**config.mk**
```make
export PLATFORM = ihp-sg13g2
export DESIGN_NAME = const_immediate_decoder
export DESIGN_NICKNAME = d
export VERILOG_FILES = /design/src/rtl/const_immediate_decoder.sv
export SDC_FILE = /design/constraint.sdc
export NUM_CORES = 1
export LEC_CHECK = 0
export CORE_MARGIN = 35
export CORE_UTILIZATION = 41
export DETAILED_ROUTE_END_ITERATION = 16
export DONT_BUFFER_PORTS = 1
export PLACE_DENSITY = 0.63
export SETUP_SLACK_MARGIN = 0.05
export SYNTH_ARGS = -nofsm -noshare
export SYNTH_HDL_FRONTEND = slang
export SYNTH_SLANG_ARGS = --single-unit
```
**constraint.sdc**
```tcl
create_clock -name clk -period 3.2 [get_ports clk]
set_clock_uncertainty 0.15 [all_clocks]
set_input_delay 0.32 -clock clk [delete_from_list [all_inputs] [get_ports clk]]
set_output_delay 0.32 -clock clk [all_outputs]
set_load 0.01 [all_outputs]
```
**src/rtl/const_immediate_decoder.sv**
```systemverilog
// const_immediate_decoder: assembles WebAssembly constant immediates
// (f32/f64 little-endian, i32/i64 signed LEB128) from a byte stream.
// Optional feature macro: CONST_DECODER_LENGTH_EN adds the length[3:0]
// output (bytes consumed by the current decode).
module const_immediate_decoder #(
  parameter int unsigned DATA_WIDTH    = 64,
  parameter int unsigned MAX_LEB_BYTES = 10
) (
  input  logic                  clk,
  input  logic                  reset,
  input  logic                  start,
  input  logic [1:0]            mode,
  input  logic [7:0]            byte_data,
  input  logic                  byte_valid,
  output logic                  byte_ready,
  output logic [DATA_WIDTH-1:0] value,
  output logic                  value_valid,
  input  logic                  value_ready,
  output logic                  busy,
  output logic [1:0]            trap
`ifdef CONST_DECODER_LENGTH_EN
  ,
  output logic [3:0]            length
`endif
);

  localparam int unsigned CNT_W       = 4;
  localparam int unsigned SH_W        = 7;
  localparam int unsigned LEB32_BYTES = 5;
  localparam logic [1:0]  TRAP_NONE     = 2'd0;
  localparam logic [1:0]  TRAP_OVERLONG = 2'd1;
  localparam logic [1:0]  TRAP_MODE     = 2'd2;
  localparam logic [DATA_WIDTH-1:0] LOW32_MASK = DATA_WIDTH'(64'h0000_0000_FFFF_FFFF);

  typedef enum logic [1:0] {
    S_IDLE  = 2'd0,
    S_FETCH = 2'd1,
    S_DONE  = 2'd2,
    S_ERROR = 2'd3
  } state_t;

  state_t                state;
  state_t                state_next;
  logic [1:0]            mode_q;
  logic [DATA_WIDTH-1:0] acc;
  logic [CNT_W-1:0]      count;

  logic                  accept;
  logic                  start_take;
  logic                  mode_bad;
  logic [SH_W-1:0]       fix_sh;
  logic [SH_W-1:0]       leb_sh;
  logic [SH_W-1:0]       sext_sh;
  logic [DATA_WIDTH-1:0] acc_next;
  logic [DATA_WIDTH-1:0] ext;
  logic [DATA_WIDTH-1:0] result;
  logic                  leb_end;
  logic                  last_byte;
  logic                  overlong;
  logic [CNT_W-1:0]      leb_limit;
  logic [CNT_W-1:0]      fix_last;

  logic                  byte_ready_d;
  logic                  value_valid_d;
  logic                  busy_d;
  logic [1:0]            trap_d;

  // Handshake qualifiers; mode[1] selects LEB128, mode[0] selects 64-bit kind
  always_comb begin
    accept     = byte_valid && byte_ready;
    start_take = start && ((state == S_IDLE) || (state == S_ERROR));
    mode_bad   = (DATA_WIDTH == 32) && mode[0];
  end

  // Merge the incoming byte into the accumulator and format the final result
  always_comb begin
    fix_sh    = {count, 3'b000};
    leb_sh    = SH_W'(count) * SH_W'(7);
    sext_sh   = leb_sh + SH_W'(7);
    leb_end   = mode_q[1] && !byte_data[7];
    leb_limit = mode_q[0] ? CNT_W'(MAX_LEB_BYTES - 1) : CNT_W'(LEB32_BYTES - 1);
    fix_last  = mode_q[0] ? CNT_W'(7) : CNT_W'(3);
    overlong  = mode_q[1] && byte_data[7] && (count == leb_limit);
    last_byte = mode_q[1] ? leb_end : (count == fix_last);
    if (mode_q[1]) begin
      acc_next = acc | (DATA_WIDTH'(byte_data[6:0]) << leb_sh);
    end else begin
      acc_next = acc | (DATA_WIDTH'(byte_data) << fix_sh);
    end
    ext = acc_next;
    if (leb_end && byte_data[6]) begin
      ext = acc_next | ({DATA_WIDTH{1'b1}} << sext_sh);
    end
    // 32-bit kinds live in the low word; bits past the kind width are dropped
    result = mode_q[0] ? ext : (ext & LOW32_MASK);
  end

  // State register
  always_ff @(posedge clk or negedge reset) begin
    if (!reset) begin
      state <= S_IDLE;
    end else begin
      state <= state_next;
    end
  end

  // Next-state logic
  always_comb begin
    state_next = state;
    unique case (state)
      S_IDLE, S_ERROR: begin
        if (start_take) begin
          state_next = mode_bad ? S_ERROR : S_FETCH;
        end
      end
      S_FETCH: begin
        if (accept) begin
          if (overlong) begin
            state_next = S_ERROR;
          end else if (last_byte) begin
            state_next = S_DONE;
          end
        end
      end
      S_DONE: begin
        if (value_ready) begin
          state_next = S_IDLE;
        end
      end
      default: state_next = S_IDLE;
    endcase
  end

  // Next values of the registered status outputs, derived from the next state
  always_comb begin
    byte_ready_d  = (state_next == S_FETCH);
    value_valid_d = (state_next == S_DONE);
    busy_d        = (state_next != S_IDLE);
    trap_d        = trap;
    if (start_take) begin
      trap_d = mode_bad ? TRAP_MODE : TRAP_NONE;
    end else if ((state == S_FETCH) && accept && overlong) begin
      trap_d = TRAP_OVERLONG;
    end
  end

  // Status output registers
  always_ff @(posedge clk or negedge reset) begin
    if (!reset) begin
      byte_ready  <= 1'b0;
      value_valid <= 1'b0;
      busy        <= 1'b0;
      trap        <= TRAP_NONE;
    end else begin
      byte_ready  <= byte_ready_d;
      value_valid <= value_valid_d;
      busy        <= busy_d;
      trap        <= trap_d;
    end
  end

  // Datapath: mode latch, accumulator, byte count and result register
  always_ff @(posedge clk or negedge reset) begin
    if (!reset) begin
      mode_q <= 2'b00;
      acc    <= '0;
      count  <= '0;
      value  <= '0;
    end else if (start_take) begin
      mode_q <= mode;
      acc    <= '0;
      count  <= '0;
    end else if ((state == S_FETCH) && accept) begin
      acc   <= acc_next;
      count <= count + CNT_W'(1);
      if (last_byte && !overlong) begin
        value <= result;
      end
    end
  end

`ifdef CONST_DECODER_LENGTH_EN
  // Byte count is held through DONE and ERROR for PC advance
  assign length = count;
`endif

endmodule

```
==> flow_metrics.py, run 1 <==
metrics = {
    "drt": {
        "viasPerCell": 6.88,
        "drtPass1Iterations": 4,
        "dr_wl_metal3_um": 13400,
        "vias": 5618,
        "wl_um": 27800,
        "drc_errors": 0,
        "wirelength_metal2_um": 13600,
        "initialDrtViolationCount": 376,
        "wire_per_inst_um": 34.0,
        "wl_metal4_um": 818,
        "ant_nets": 0,
    },
    "worst_setup_path": {
        "critical_path_class": "reg2reg",
        "crit_family": "buffers and inverters",
        "endpoint_kind": "register",
        "cpMostUsedCell": "buf_1",
        "worstPathBufferInverterCount": 5,
        "ff2ff_path_depth": 10,
        "critical_path.max_stage_delay_ns": 0.27,
        "cp.depth": 10,
        "arrival_ns": 2.17,
        "crit_chain": "nor2b_2 -> and3_1 -> o21ai_1 -> buf_1 -> buf_1 -> buf_1 -> buf_1 -> buf_1 -> nand2_1 -> o21ai_1",
        "cp_slowest_cell": "o21ai_1",
        "critPathMaxFanout": 8,
        "required_ns": 3.29,
        "startpoint_type": "register",
    },
    "clock_network": {
        "tritoncts": "done",
        "root_buffer": "buf_8",
        "clk_latency_ns": 0.38,
        "post-cts-setup-buffers": 0,
        "clkTransAtPathRegs_ns": 0.02,
        "numCtsBuffers": 49,
        "cts_max_path_buffers": 3,
        "cts.sinks": 140,
        "cts_hold_buffers": 11,
        "htreeDepth": 5,
        "post_cts_resized": 0,
    },
    "floorplanning": {
        "fp-row-count": 45,
        "die_w_um": 243,
        "core_area_um2": 29400,
        "ios": 84,
        "taps": 0,
        "initial_core_util": 0.419,
        "die_h_um": 243,
        "dieArea_um2": 59200,
    },
    "cells_and_area": {
        "diodes": 0,
        "nets": 821,
        "syn2layout_area_growth_pct": 12.2,
        "drive_above_1_share": 0.0723,
        "fin_cells": 816,
        "fillers": 1712,
    },
    "pwr": {
        "ir_worst_vdd_mv": 7.20,
        "power.density_nw_per_um2": 523,
        "leakage_nw": 1060,
        "total_power_mw": 7.22,
    },
    "placement": {
        "dp_cells": 744,
        "numPortBuffers": 0,
        "gp_congestion": 0.521,
        "dp_hpwl_um": 20400,
    },
    "logic_synthesis": {
        "yosysMostFrequentCell": "dfrbpq_1",
        "yosys-top-cells-count": "dfrbpq_1 (140), a21oi_1 (100), nand2_1 (86)",
        "synth_cells": 753,
        "syn_area_um2": 12300,
        "seq_area_frac_synth": 0.557,
        "ys_warn_count": 1,
        "yosys-top-cells-area": "dfrbpq_1 (56%), a21oi_1 (7.4%), o21ai_1 (5.9%), nand2_1 (5.1%), nand2b_1 (2.6%)",
        "yosys.cell_types.count": 29,
        "synthFlopType": "dfrbpq_1",
        "synth_top_area_share": 0.557,
        "synthesis.nets": 768,
        "synth_top_area_cell": "dfrbpq_1",
        "syn_avg_cell_area_um2": 16.3,
        "synth-seq-cells": 140,
    },
    "global_route": {
        "grt_pass1_wl_um": 41800,
        "grt_max_degree": 141,
        "grt_util_metal2": 0.144,
        "grt.total_usage": 0.0625,
        "grtUsagemetal4": 0.00117,
        "antenna_found_initial": 0,
        "grt.overflow.total": 0,
        "busiest_layer": "Metal2",
        "globalRoutemetal3Util": 0.108,
        "grt_pass1_vias": 5794,
    },
    "timing": {
        "period_minus_slack_ns": 2.08,
        "fin_setup_tns_ns": 0,
        "finalCritPeriodShare": 0.650,
        "grt_setup_unrepaired": "false",
        "slew_viol_final": 0,
        "slew_headroom": 0.781,
        "fmaxAchievable_ghz": 0.481,
        "setup_viol": 0,
        "finalHoldViolations": 65,
        "fin_hold_ws_ns": -0.0746,
        "worst_slew_pin_slew_ns": 0.548,
        "drv_fanout": 1,
    },
    "run": {
        "drv_cap": 0,
    },
    "outcome": {
        "violations": "negative hold slack, max-fanout violations",
        "outcome": "complete, but fails checks",
    },
    "min_path": {
        "hp-class": "in2async",
    },
}
power breakdown:
group	total (mW)	internal [mW]	switching [mW]
Sequential	3.67	3.28	0.385
Clock	2.14	1.49	0.645
Combinational	1.41	0.497	0.917
per-stage QoR:
step / setup slack, ns / hold WS (ns) / utilization / cell area (um2)
global placement: 1.32 / 0.119 / 0.410 / 12100
detailed placement: 1.14 / 0.121 / 0.410 / 12100
global route: 0.914 / 0.00704 / 0.470 / 13800
floorplan: 1.87 / 0.109 / - / 12300
CTS: 1.12 / 0.00579 / 0.470 / 13800
finish: 1.12 / -0.0746 / 0.470 / 13800
flip-flops by register name (all words and copies together), names as in the netlist:
register     cells
acc             64
value           64
count            4
mode_q           2
state            2
busy             1
byte_ready       1
trap             1
value_valid      1
cell usage in the layout (no fill, tap or decap), drive strengths merged:
| master | instances |
|---|---|
| a21o | 12 |
| a21oi | 104 |
| a221oi | 5 |
| a22oi | 27 |
| and2 | 15 |
| and3 | 2 |
| buf | 105 |
| dfrbpq | 140 |
| dlygate4sd3 | 11 |
| inv | 60 |
| mux2 | 1 |
| nand2 | 86 |
| nand2b | 35 |
| nand3 | 32 |
| nand3b | 5 |
| nor2 | 41 |
| nor2b | 14 |
| nor3 | 17 |
| nor4 | 15 |
| o21ai | 80 |
| or2 | 6 |
| or4 | 1 |
| tielo | 1 |
| xor2 | 1 |
layer usage:
layer   up-vias  part of all wire
Metal5        -            0.0010
Metal3      143              0.48
Metal2     2687              0.49
Metal1     2784                 -
Metal4        4             0.029
area by class of cell:
| type | instances | area [um2] | area share |
|---|---|---|---|
| clock buffer | 49 | 1500 | 0.109 |
| clock inverter | 12 | 65.3 | 0.00473 |
| inverter | 48 | 261 | 0.0189 |
| multi-input combinational | 499 | 4530 | 0.328 |
| sequential | 140 | 6860 | 0.496 |
| tie | 1 | 7.26 | 0.000525 |
| timing repair buffer | 67 | 586 | 0.0424 |
path summary, 6_finish.rpt:
check | slack, ns | from | to
min in group clk | 0.02 | byte_data[5] | acc[29]$_DFFE_PN0P_
hold / removal | -0.07 | reset | value[4]$_DFFE_PN0P_
hold reg to reg | 0.13 | acc[59]$_DFFE_PN0P_ | acc[59]$_DFFE_PN0P_
max in group asynchronous | 2.82 | reset | value[17]$_DFFE_PN0P_
setup reg to reg | 1.12 | state[0]$_DFF_PN0_ | value[1]$_DFFE_PN0P_
setup / recovery | 1.12 | state[0]$_DFF_PN0_ | value[1]$_DFFE_PN0P_
kinds of logic after synthesis:
logic type | count (synthesis) | share of synthesized area
simple gates | 269 | 0.186
compound gates | 228 | 0.179
flops | 140 | 0.557
buf+inv | 113 | 0.0741
xor+xnor | 1 | 0.00118
mux | 1 | 0.00147
other cells | 1 | 0.000590
worst reg2reg max path, delay by kind of cell, from the launching register on:
family / cells / stage delay [ns]
buffers and inverters: 5 / 0.74
DFF: 1 / 0.25
and+or+nand+nor: 3 / 0.48
AOI/OAI and AO/OA: 2 / 0.34
Power figures use the tool's default switching activity.
==> run 2: changes to the inputs <==
--- a/config.mk
+++ b/config.mk
@@ -5,11 +5,12 @@
 export SDC_FILE = /design/constraint.sdc
 export NUM_CORES = 1
 export LEC_CHECK = 0
+export ABC_AREA = 1
 export CORE_MARGIN = 35
 export CORE_UTILIZATION = 41
 export DETAILED_ROUTE_END_ITERATION = 16
 export DONT_BUFFER_PORTS = 1
-export PLACE_DENSITY = 0.63
+export PLACE_DENSITY = 0.62
 export SETUP_SLACK_MARGIN = 0.05
 export SYNTH_ARGS = -nofsm -noshare
 export SYNTH_HDL_FRONTEND = slang
==> constraint.sdc (replaced) <==
create_clock -name clk -period 2.07 [get_ports clk]
set_clock_uncertainty 0.15 [all_clocks]
set_input_delay 0.207 -clock clk [delete_from_list [all_inputs] [get_ports clk]]
set_output_delay 0.207 -clock clk [all_outputs]
set_load 0.01 [all_outputs]
==> flow_metrics.py, run 2 <==
metrics = {
    "cells_and_area": {
        "syn2layout_area_growth_pct": 12.3,
        "diodes": 0,
        "final_cell_area_um2": 15200,
        "layout.area.seq_um2": 6860,
        "final_core_util": 0.472,
        "fillers": 1914,
        "drive_above_1_share": 0.132,
        "multi_input_area_um2": 5690,
        "layout_commonest_cell": "nand2_1",
        "final_cell_mix": "nand2_1 (290), dfrbpq_1 (140), a21oi_1 (94)",
        "nets": 1008,
        "reg.largest.list": "acc x64, value x64, count x4",
    },
    "clock_network": {
        "clkTransAtPathRegs_ns": 0.02,
        "cts_hold_buffers": 15,
        "root_buffer": "buf_8",
        "tritoncts": "done",
        "post-cts-setup-buffers": 0,
        "clk_latency_ns": 0.38,
        "numCtsBuffers": 49,
        "htreeDepth": 5,
        "cts.sinks": 140,
        "post_cts_resized": 0,
        "cts_max_path_buffers": 3,
    },
    "pwr": {
        "leakage_nw": 1160,
        "total_power_mw": 11.7,
        "ir_worst_vdd_mv": 21.6,
        "power.density_nw_per_um2": 768,
    },
    "logic_synthesis": {
        "yosysMostFrequentCell": "nand2_1",
        "yosys.cell_types.count": 27,
        "synth_top_area_cell": "dfrbpq_1",
        "seq_area_frac_synth": 0.506,
        "yosys-top-cells-area": "dfrbpq_1 (51%), nand2_1 (16%), a21oi_1 (6.3%), nand3_1 (4.7%), nand2_2 (4.3%)",
        "synth_top_area_share": 0.506,
        "ys_warn_count": 1,
        "synth-seq-cells": 140,
        "yosys-top-cells-count": "nand2_1 (290), dfrbpq_1 (140), a21oi_1 (94)",
        "synth_cells": 911,
        "syn_area_um2": 13500,
        "synthFlopType": "dfrbpq_1",
        "synthesis.nets": 926,
        "syn_avg_cell_area_um2": 14.9,
    },
    "min_path": {
        "min_to": "value[45]$_DFFE_PN0P_",
        "hp-class": "in2reg",
        "worstHoldStart": "byte_data[3]",
        "worstHoldPathCells": 6,
    },
    "global_route": {
        "grt.total_usage": 0.0642,
        "grt.overflow.total": 0,
        "antenna_found_initial": 0,
        "grt_max_degree": 141,
        "grt_pass1_wl_um": 45700,
        "grt_pass1_vias": 6351,
    },
    "timing": {
        "setup_viol": 0,
        "slew_viol_final": 0,
        "grt_setup_unrepaired": "false",
        "fin_setup_tns_ns": 0,
        "fmaxAchievable_ghz": 0.542,
        "slew_headroom": 0.859,
        "worst_slew_pin_slew_ns": 0.352,
        "period_minus_slack_ns": 1.84,
        "finalCritPeriodShare": 0.891,
        "drv_fanout": 3,
        "finalHoldViolations": 0,
    },
    "drt": {
        "initialDrtViolationCount": 274,
        "ant_nets": 0,
        "drc_errors": 0,
        "dr_wl_metal3_um": 13800,
        "wirelength_metal2_um": 15900,
        "wl_metal4_um": 890,
        "vias": 6278,
        "viasPerCell": 6.26,
        "wire_per_inst_um": 30.6,
        "drtPass1Iterations": 5,
        "wl_um": 30700,
    },
    "worst_setup_path": {
        "critical_path_class": "reg2reg",
        "arrival_ns": 1.94,
        "ff2ff_path_depth": 11,
        "critPathMaxFanout": 8,
        "r2r_slack_ns": 0.23,
        "reg2reg_from": "count[1]$_DFFE_PN0P_",
        "required_ns": 2.17,
        "r2r-end": "busy$_DFF_PN0_",
        "startpoint_type": "register",
        "endpoint_kind": "register",
    },
    "placement": {
        "gp_congestion": 0.510,
        "dpl_cell_area_um2": 13300,
        "numPortBuffers": 0,
        "dp_hpwl_um": 22600,
    },
    "floorplanning": {
        "ios": 84,
        "dieArea_um2": 63400,
        "core_area_um2": 32200,
        "taps": 0,
        "fp-row-count": 47,
        "die_w_um": 252,
        "initial_core_util": 0.420,
        "die_h_um": 252,
    },
    "outcome": {
        "violations": "max-fanout violations",
        "outcome": "complete, but fails checks",
    },
    "run": {
        "drv_cap": 0,
    },
}
## run 2: report_power, final
| part | total, mW | switching (mW) | internal (mW) |
|---|---|---|---|
| Clock | 3.30 | 0.994 | 2.31 |
| Combinational | 2.62 | 1.74 | 0.886 |
| Sequential | 5.76 | 0.618 | 5.14 |
| Total | 11.7 | 3.35 | 8.34 |
## run 2: worst max-delay path by stage
stage	from	endpoint	slack, ns	depth (start not counted)
6_report	count[1]$_DFFE_PN0P_	busy$_DFF_PN0_	0.23	11
5_1_grt	count[1]$_DFFE_PN0P_	busy$_DFF_PN0_	0.1	11
4_1_cts	count[1]$_DFFE_PN0P_	busy$_DFF_PN0_	0.24	11
3_5_place_dp	count[1]$_DFFE_PN0P_	value[53]$_DFFE_PN0P_	0.34	10
3_3_place_gp	count[1]$_DFFE_PN0P_	value[51]$_DFFE_PN0P_	0.42	10
2_1_floorplan	count[2]$_DFFE_PN0P_	acc[39]$_DFFE_PN0P_	0.92	7
## run 2: area by class of cell
type / count / area share
Sequential cell: 140 / 0.451
Multi-Input combinational cell: 683 / 0.374
Clock buffer: 49 / 0.0989
Timing Repair Buffer: 79 / 0.0539
Inverter: 39 / 0.0172
Clock inverter: 12 / 0.00429
Tie cell: 1 / 0.000477
## run 2: layer usage
layer	share of wire	track usage	up-vias
Metal4	0.029	0.00123	4
Metal3	0.45	0.105	123
Metal2	0.52	0.156	2935
Metal1	-	-	3216
Metal5	0.00020	0	-
## run 2: cell families (layout without fill, tap and decap cells)
kind of cell	Yosys count	after routing	synth area share
AOI/OAI and AO/OA	115	115	0.0771
xor gates and xnor gates	1	1	0.00107
buffers and inverters	87	179	0.0730
DFF	140	140	0.506
other	1	1	0.000536
and+or+nand+nor	567	567	0.342
## run 2: critical path: stages, from the launching register on
cell and delay, ns:
dfrbpq_1 0.27, nand2_2 0.16, nor2_1 0.09, nand2_1 0.06, nand2_1 0.05, nand2_2 0.14
buf_2 0.15, inv_8 0.04, buf_1 0.15, nor2_1 0.09, nand2_1 0.04, dlygate4sd3_1 0.36
## run 2: per-stage QoR
step,instances,hold slack (ns),setup WS (ns)
floorplan,911,0.116,0.919
detailed placement,922,0.138,0.344
global route,1003,0.00398,0.0959
CTS,998,-0.105,0.237
finish,1003,0.0151,0.226
global placement,922,0.131,0.417
==> run 3: changes to the inputs <==
--- a/config.mk
+++ b/config.mk
@@ -15,3 +15,4 @@
 export SYNTH_ARGS = -nofsm -noshare
 export SYNTH_HDL_FRONTEND = slang
 export SYNTH_SLANG_ARGS = --single-unit
+export TNS_END_PERCENT = 30
==> constraint.sdc (replaced) <==
create_clock -name clk -period 2.3 [get_ports clk]
set_clock_uncertainty 0.15 [all_clocks]
set_input_delay 0.23 -clock clk [delete_from_list [all_inputs] [get_ports clk]]
set_output_delay 0.23 -clock clk [all_outputs]
set_load 0.01 [all_outputs]
==> flow_metrics.py, run 3 (synthesized netlist as in run 2, its figures left out) <==
metrics = {
    "worst_setup_path": {
        "arrival_ns": 1.78,
        "endpoint_kind": "register",
        "crit_chain": "nand2_2 -> nor2_1 -> nand2_1 -> nand2_1 -> nand2_2 -> nor2b_2 -> buf_1 -> buf_1 -> nand2_1 -> nand2_1",
        "critical_path.max_stage_delay_ns": 0.27,
        "required_ns": 2.40,
        "startpoint_type": "register",
        "ff2ff_path_depth": 10,
        "cp_slowest_cell": "dfrbpq_1",
        "critPathMaxFanout": 8,
        "critical_path_class": "reg2reg",
        "cpMostUsedCell": "nand2_1",
    },
    "floorplanning": {
        "die_w_um": 252,
        "dieArea_um2": 63400,
        "fp-row-count": 47,
        "die_h_um": 252,
        "taps": 0,
        "initial_core_util": 0.420,
        "core_area_um2": 32200,
        "ios": 84,
    },
    "pwr": {
        "p_sw_mw": 3.01,
        "seqPwrFrac": 0.494,
        "pwr-share-clk": 0.282,
        "ir_worst_vdd_mv": 8.58,
        "internal-power_mw": 7.47,
        "combPwrFrac": 0.224,
        "power.density_nw_per_um2": 692,
        "sw_frac_of_total": 0.287,
        "total_power_mw": 10.5,
        "leakage_nw": 1150,
    },
    "cells_and_area": {
        "fin_cells": 1018,
        "final_core_util": 0.470,
        "diodes": 0,
        "nets": 1023,
        "drive_above_1_share": 0.125,
        "syn2layout_area_growth_pct": 11.9,
        "fillers": 1931,
        "final_cell_area_um2": 15200,
        "final_cell_mix": "nand2_1 (290), dfrbpq_1 (140), a21oi_1 (94)",
        "reg.largest.list": "acc x64, value x64, count x4",
        "layout_commonest_cell": "nand2_1",
    },
    "global_route": {
        "grt_max_degree": 63,
        "grt.overflow.total": 0,
        "grt_pass1_wl_um": 46000,
        "antenna_found_initial": 0,
        "grt_pass1_vias": 6392,
        "grt.total_usage": 0.0640,
    },
    "clock_network": {
        "htreeDepth": 5,
        "cts.sinks": 140,
        "numCtsBuffers": 49,
        "clk_latency_ns": 0.37,
        "cts_max_path_buffers": 3,
        "root_buffer": "buf_8",
        "clkTransAtPathRegs_ns": 0.03,
        "post_cts_resized": 0,
        "tritoncts": "done",
    },
    "timing": {
        "fin_hold_ws_ns": 0.0242,
        "setup_viol": 0,
        "drv_fanout": 1,
        "fin_setup_tns_ns": 0,
        "finalHoldViolations": 0,
        "fin_ws_ns": 0.624,
        "grt_setup_unrepaired": "false",
        "period_minus_slack_ns": 1.68,
        "slew_viol_final": 0,
        "worst_slew_pin_slew_ns": 0.375,
        "slew_headroom": 0.850,
        "finalCritPeriodShare": 0.729,
        "fmaxAchievable_ghz": 0.597,
    },
    "placement": {
        "dp_cells": 923,
        "numPortBuffers": 0,
        "dpl_cell_area_um2": 13300,
        "dp_hpwl_um": 22600,
        "gp_congestion": 0.514,
        "dp_slack_ns": 0.626,
    },
    "drt": {
        "viasPerCell": 6.29,
        "vias": 6400,
        "wirelength_metal2_um": 16200,
        "dr_wl_metal3_um": 14000,
        "top_layer": "Metal4",
        "drc_errors": 0,
        "drtPass1Iterations": 5,
        "wl_um": 31300,
        "wire_per_inst_um": 30.7,
        "wl_metal4_um": 989,
        "ant_nets": 0,
        "initialDrtViolationCount": 377,
    },
    "outcome": {
        "outcome": "complete, but fails checks",
        "violations": "max-fanout violations",
    },
    "run": {
        "drv_cap": 0,
    },
    "min_path": {
        "worstHoldPathCells": 4,
        "hp-class": "in2reg",
    },
}
## run 3: repair_timing
item,CTS,global route
setup buffers,0,0
endpoints found under the hold margin,61,1
endpoints found under the setup margin,0,0
hold buffers,9,1
## run 3: power groups by stage
stage	clock, mW	combinational, mW	sequential [mW]
after detailed placement	0	2.27	5.25
after CTS	3.00	2.33	5.24
after floorplan	0	1.89	4.99
final	2.96	2.35	5.18
after global placement	0	2.25	5.25
after global routing	3.12	2.63	5.29
## run 3: cell type report
class | count | area (um2) | area share
Clock buffer | 49 | 1500 | 0.0992
Clock inverter | 12 | 65.3 | 0.00431
Inverter | 39 | 261 | 0.0172
Multi-Input combinational cell | 683 | 5690 | 0.375
Sequential cell | 140 | 6860 | 0.452
Tie cell | 1 | 7.26 | 0.000479
Timing Repair Buffer | 94 | 775 | 0.0511
## run 3: worst paths after layout
| kind | startpoint | to | slack [ns] |
|---|---|---|---|
| max in group asynchronous | reset | acc[3]$_DFFE_PN0P_ | 0.92 |
| worst min-delay path | byte_data[6] | acc[6]$_DFFE_PN0P_ | 0.02 |
| min in group asynchronous | reset | acc[54]$_DFFE_PN0P_ | 0.36 |
| worst min register to register | acc[15]$_DFFE_PN0P_ | acc[15]$_DFFE_PN0P_ | 0.14 |
| worst max register to register | count[1]$_DFFE_PN0P_ | value[32]$_DFFE_PN0P_ | 0.62 |
| worst max-delay path | count[1]$_DFFE_PN0P_ | value[32]$_DFFE_PN0P_ | 0.62 |
## run 3: worst max-delay path: cells and delay by family, from the launching register on
| family | cells | cell delay [ns] |
|---|---|---|
| buffers and inverters | 2 | 0.38 |
| AND/OR/NAND/NOR | 8 | 0.76 |
| flip-flops | 1 | 0.27 |
## run 3: per-layer routing
metal,up-vias,global-route usage
Metal1,3246,-
Metal2,3006,0.156
Metal3,148,0.104
Metal4,0,0.000959
Metal5,-,0
